**src/rtl/regfile_port_ctrl.sv**
```systemverilog
// Register file port controller: sequences operand reads and write-backs
// onto a single-clock 16x16 register file with registered read data.
// Write-back shares the port-1 select line and wins over a new read in IDLE;
// write-backs landing while operands are held are forwarded into them.
module regfile_port_ctrl #(
    parameter int DATA_W   = 16,
    parameter int SEL_W    = 4,
    parameter int FLAG_SEL = 14,
    parameter int PC_SEL   = 15
) (
    input  logic              clk,
    input  logic              rst,
    input  logic              req_valid,
    output logic              req_ready,
    input  logic [SEL_W-1:0]  req_src1,
    input  logic [SEL_W-1:0]  req_src2,
    input  logic [SEL_W-1:0]  req_dst,
    output logic              op_valid,
    input  logic              op_ready,
    output logic [DATA_W-1:0] op_a,
    output logic [DATA_W-1:0] op_b,
    output logic [SEL_W-1:0]  op_dst,
    input  logic              wb_valid,
    output logic              wb_ready,
    input  logic [SEL_W-1:0]  wb_sel,
    input  logic [DATA_W-1:0] wb_data,
    output logic [SEL_W-1:0]  rf_sel1,
    output logic [SEL_W-1:0]  rf_sel2,
    output logic [DATA_W-1:0] rf_in,
    output logic              rf_write_en,
    input  logic [DATA_W-1:0] rf_out1,
    input  logic [DATA_W-1:0] rf_out2
);

    localparam logic [SEL_W-1:0] FLAG_IDX = SEL_W'(FLAG_SEL);
    localparam logic [SEL_W-1:0] PC_IDX   = SEL_W'(PC_SEL);

    typedef enum logic [1:0] {
        IDLE,
        READ,
        CAPT,
        HOLD
    } state_t;

    state_t           state;
    logic [SEL_W-1:0] src1_q;
    logic [SEL_W-1:0] src2_q;
    logic             wb_accept;
    logic             wb_legal;
    logic             req_accept;
    logic             hit_a;
    logic             hit_b;

    // Handshake readiness: write-back is open in IDLE and HOLD, a new read only in IDLE with no write-back pending
    always_comb begin
        wb_ready  = 1'b0;
        req_ready = 1'b0;
        if (!rst) begin
            wb_ready  = (state == IDLE) || (state == HOLD);
            req_ready = (state == IDLE) && !wb_valid;
        end
    end

    assign wb_accept   = wb_valid && wb_ready;
    assign wb_legal    = (wb_sel != '0) && (wb_sel != FLAG_IDX) && (wb_sel != PC_IDX);
    assign req_accept  = req_valid && req_ready;

    // Write port: flags, PC and r0 are never strobed; illegal write-backs are swallowed
    assign rf_write_en = wb_accept && wb_legal;
    assign rf_sel1     = wb_accept ? wb_sel : src1_q;
    assign rf_sel2     = src2_q;
    assign rf_in       = wb_data;

    // Forwarding hits against the operands currently being held
    assign hit_a       = rf_write_en && (wb_sel == src1_q);
    assign hit_b       = rf_write_en && (wb_sel == src2_q);

    // Read sequencer: latch request, present selects, capture registered read data, hold until taken
    always_ff @(posedge clk or posedge rst) begin
        if (rst) begin
            state    <= IDLE;
            src1_q   <= '0;
            src2_q   <= '0;
            op_dst   <= '0;
            op_valid <= 1'b0;
            op_a     <= '0;
            op_b     <= '0;
        end else begin
            case (state)
                IDLE: begin
                    if (req_accept) begin
                        src1_q <= req_src1;
                        src2_q <= req_src2;
                        op_dst <= req_dst;
                        state  <= READ;
                    end
                end
                READ: begin
                    state <= CAPT;
                end
                CAPT: begin
                    op_a     <= rf_out1;
                    op_b     <= rf_out2;
                    op_valid <= 1'b1;
                    state    <= HOLD;
                end
                HOLD: begin
                    if (op_ready) begin
                        op_valid <= 1'b0;
                        state    <= IDLE;
                    end else begin
                        if (hit_a) begin
                            op_a <= wb_data;
                        end
                        if (hit_b) begin
                            op_b <= wb_data;
                        end
                    end
                end
                default: begin
                    state <= IDLE;
                end
            endcase
        end
    end

endmodule
```
**config.mk**
```make
export PLATFORM = ihp-sg13g2
export DESIGN_NAME = regfile_port_ctrl
export DESIGN_NICKNAME = d
export VERILOG_FILES = /design/src/rtl/regfile_port_ctrl.sv
export SDC_FILE = /design/constraint.sdc
export NUM_CORES = 1
export LEC_CHECK = 0
export BUFFER_PORTS_ARGS = -buffer_cell sg13g2_buf_1
export CORE_MARGIN = 22
export CORE_UTILIZATION = 43
export CTS_CLUSTER_DIAMETER = 120
export DETAILED_ROUTE_END_ITERATION = 8
export PLACE_DENSITY_LB_ADDON = 0.12
export SETUP_SLACK_MARGIN = 0.1
export SYNTH_ARGS = -nofsm -noshare
export SYNTH_HDL_FRONTEND = slang
export SYNTH_SLANG_ARGS = --single-unit
```
**constraint.sdc**
```tcl
create_clock -name clk -period 1.6 [get_ports clk]
set_input_delay 0.32 -clock clk [delete_from_list [all_inputs] [get_ports clk]]
set_output_delay 0.32 -clock clk [all_outputs]
set_load 0.01 [all_outputs]
```
==> flow_summary_export.csv <==
group,metric,value,unit
worst_hold_path,whs_endpoint,"op_a[14]$_DFFE_PP0P_",
detailed_routing,wl_metal4,123,µm
detailed_routing,ant_nets,0,
logic_synthesis,yosysMostFrequentCell,"dfrbpq_1",
setup_path,arrival,1.06,ns
clocking,insertion_delay,0.23,ns
grt,track_usage,0.0752,
logic_synthesis,synth_area,4560,µm²
run_status,status,"finished, final reports clean",
floorplanning,die_h,147,µm
setup_path,r2r_end,"op_b[11]$_DFFE_PP0P_",
detailed_routing,top_layer,"Metal4",
logic_synthesis,ys_warn_count,1,
logic_synthesis,synth.distinct_cells,25,
detailed_routing,wirelength,11700,µm
setup_path,cp.depth,5,
power,vdd_drop_max,0.0163,V
clocking,h-tree-depth,3,
logic_synthesis,syn_nets,331,
clocking,cts_buffer_depth,2,
power,p_leak,326,nW
logic_synthesis,synth-main-ff-cell,"dfrbpq_1",
setup_path,r2r-start,"state[0]$_DFFE_PP0P_",
logic_synthesis,synth.avg_cell_area,17.4,µm²
grt,grt_pass1_wl,17700,µm
final_layout,nets,476,
setup_path,worst-setup-path-type,"reg2out",
detailed_routing,routedWlPerCell,28.8,µm
setup_path,rrSetupSlack,0.24,ns
place,placed_cells,395,
sta,period_minus_slack,1.38,ns
place,port_buffers,132,
power,clockPowerShare,0.100,
final_layout,nFillCells,639,
place,gp_congestion,0.555,
worst_hold_path,hp-start,"rf_out1[14]",
final_layout,final_util,0.532,
clocking,cts.clk_slew.worst_paths,0.05,ns
logic_synthesis,synth_area_leaders,"dfrbpq_1 51%, nand3_1 7.0%, mux2_1 6.8%, or4_1 5.4%, a221oi_1 5.1%",
sta,grt_setup_unrepaired,"no",
sta,setup_violations,0,
final_layout,fin_area,5580,µm²
setup_path,cp_top_family,"simple AND/OR/NAND/NOR gates",
floorplanning,core_area,10500,µm²
clocking,cts_buffers,9,
setup_path,path_max_fanout,6,
setup_path,cp.required,1.28,ns
logic_synthesis,synthCells,262,
grt,grt_max_degree,9,
sta,hold_violations,0,
setup_path,cp-start-kind,"flip-flop",
sta,clock_skew,0.00544,ns
logic_synthesis,synth_top_cell_area_share,0.505,
final_layout,seq_area,2300,µm²
floorplanning,fp.dieW,147,µm
detailed_routing,viasPerCell,5.74,
grt,antenna_found_initial,0,
final_layout,antenna_cells,0,
detailed_routing,wl_metal3,5290,µm
sta,maxSlewViolCount,0,
logic_synthesis,synth_seq_cells,47,
sta,tightest_slew,0.230,ns
sta,setup_tns,0,ns
floorplanning,fp.dieArea,21600,µm²
clocking,cts_tree,"done",
clocking,cts.sinks,47,
detailed_routing,drt_iter0_markers,100,
grt,grt_overflow,0,
floorplanning,n_tap_cell,0,
clocking,cts-root-buf,"buf_4",
final_layout,multi_input_area,1710,µm²
sta,slew_headroom,0.908,
worst_hold_path,hold_depth,3,
worst_hold_path,hold_path_class,"in2reg",
detailed_routing,route.vias.total,2330,
setup_path,critPathCaptureType,"output port",
setup_path,worstPathCellList,"nand2b_2 > nand3_1 > buf_2 > mux2_1 > buf_1",
power,p_per_area,829,nW/µm²
detailed_routing,metal2_length,6280,µm
logic_synthesis,yosysTopAreaCell,"dfrbpq_1",
setup_path,crit_slowest_cell,"dfrbpq_1",
sta,max_freq,726,MHz
place,dpl.hpwl,9870,µm
floorplanning,start_util,0.435,
setup_path,slowest_delay,0.20,ns
power,power.internal,0.00327,W
logic_synthesis,ys_top_cells_by_count,"47 x dfrbpq_1, 35 x inv_1, 35 x nand3_1",
sta,finalCritPeriodShare,0.860,
floorplanning,ios,133,
detailed_routing,drtPass1Iterations,5,
final_layout,drive_above_1_share,0.0369,
final_layout,area_growth_syn_to_layout,22.5,%
final_layout,fin_cells,406,
setup_path,worst-path-buf-inv,2,
detailed_routing,route.detailed.drc,0,
place,placed_area,5430,µm²
logic_synthesis,ys_seq_area_frac,0.505,
power,pwr-share-comb,0.336,
power,p_sw,0.00136,W
sta,drv_fanout,0,
setup_path,r2r_cells,7,
run,max-cap-violations,0,
power,switching_share,0.294,
grt,grt_pass1_vias,2590,
floorplanning,rows,27,
power,pwr-share-seq,0.565,
## per-stage QoR
step	hold slack, ns	worst slack, ns	power [W]
after floorplan	0.302	0.333	0.00363
after global placement	0.286	0.0994	0.00418
after detailed placement	0.289	0.0700	0.00422
after CTS	0.252	0.133	0.00469
after global routing	0.242	0.124	0.00495
final	0.264	0.223	0.00463
## layer usage
layer   track usage  vias to the layer above
Metal4            0                        0
Metal2        0.192                     1054
Metal1            -                     1243
Metal5            0                        -
Metal3        0.118                       33
## timing repair
item | in CTS | in global routing
gates resized for setup | 0 | 1
endpoints found under the setup margin | 0 | 4
hold endpoints to repair | 0 | 0
setup buffers | 0 | 1
hold buffers | 0 | 0
## power groups by stage
stage / logic [W] / clock network [W] / registers, W
finish: 0.00155 / 0.000461 / 0.00261
CTS: 0.00159 / 0.000485 / 0.00262
floorplan: 0.000932 / 0 / 0.00270
global route: 0.00176 / 0.000529 / 0.00266
global placement: 0.00156 / 0 / 0.00263
detailed placement: 0.00159 / 0 / 0.00264
## worst register-to-register path: stages (launching register included)
cell and delay (ns):
dfrbpq_1 0.21, nand2b_2 0.14, nand3_1 0.11, buf_1 0.10, or4_1 0.29, buf_1 0.17
or4_1 0.18, nand3_1 0.05
## worst max-delay path by stage
stage	to	slack (ns)	from
after floorplan	op_b[10]$_DFFE_PP0P_	0.33	wb_valid
after CTS	rf_sel1[3]	0.13	state[0]$_DFFE_PP0P_
after global placement	op_b[9]$_DFFE_PP0P_	0.1	wb_sel[2]
after global routing	rf_sel1[1]	0.12	state[0]$_DFFE_PP0P_
final	rf_sel1[3]	0.22	state[0]$_DFFE_PP0P_
after detailed placement	op_a[1]$_DFFE_PP0P_	0.07	wb_sel[1]
## cells by family after synthesis
family | Yosys count | share of synthesized area
muxes | 17 | 0.0677
xor gates and xnor gates | 8 | 0.0255
and+or+nand+nor | 84 | 0.186
DFF | 47 | 0.505
buffers and inverters | 71 | 0.119
AOI/OAI and AO/OA | 35 | 0.0959
## placed cells by master (no fill, tap or decap), types with 3 or more instances in the layout
| cell | count |
|---|---|
| nor2_1 | 18 |
| inv_1 | 35 |
| mux2_1 | 17 |
| nand3_1 | 35 |
| or4_1 | 17 |
| buf_4 | 9 |
| xnor2_1 | 8 |
| a22oi_1 | 16 |
| dfrbpq_1 | 47 |
| nor4_1 | 3 |
| a221oi_1 | 16 |
| buf_1 | 167 |
## registers in the layout (all words and copies together) (netlist names)
register / flops
op_a: 16
op_b: 16
op_dst: 4
rf_sel2: 4
src1_q: 4
state: 2
op_valid: 1
## cell type report
| cell class | instances | area share |
|---|---|---|
| timing repair buffer | 169 | 0.220 |
| inverter | 36 | 0.0358 |
| sequential | 47 | 0.413 |
| multi-input combinational | 144 | 0.307 |
| clock inverter | 1 | 0.000976 |
| clock buffer | 9 | 0.0234 |
Note: power is estimated with default switching activity, not from simulation.
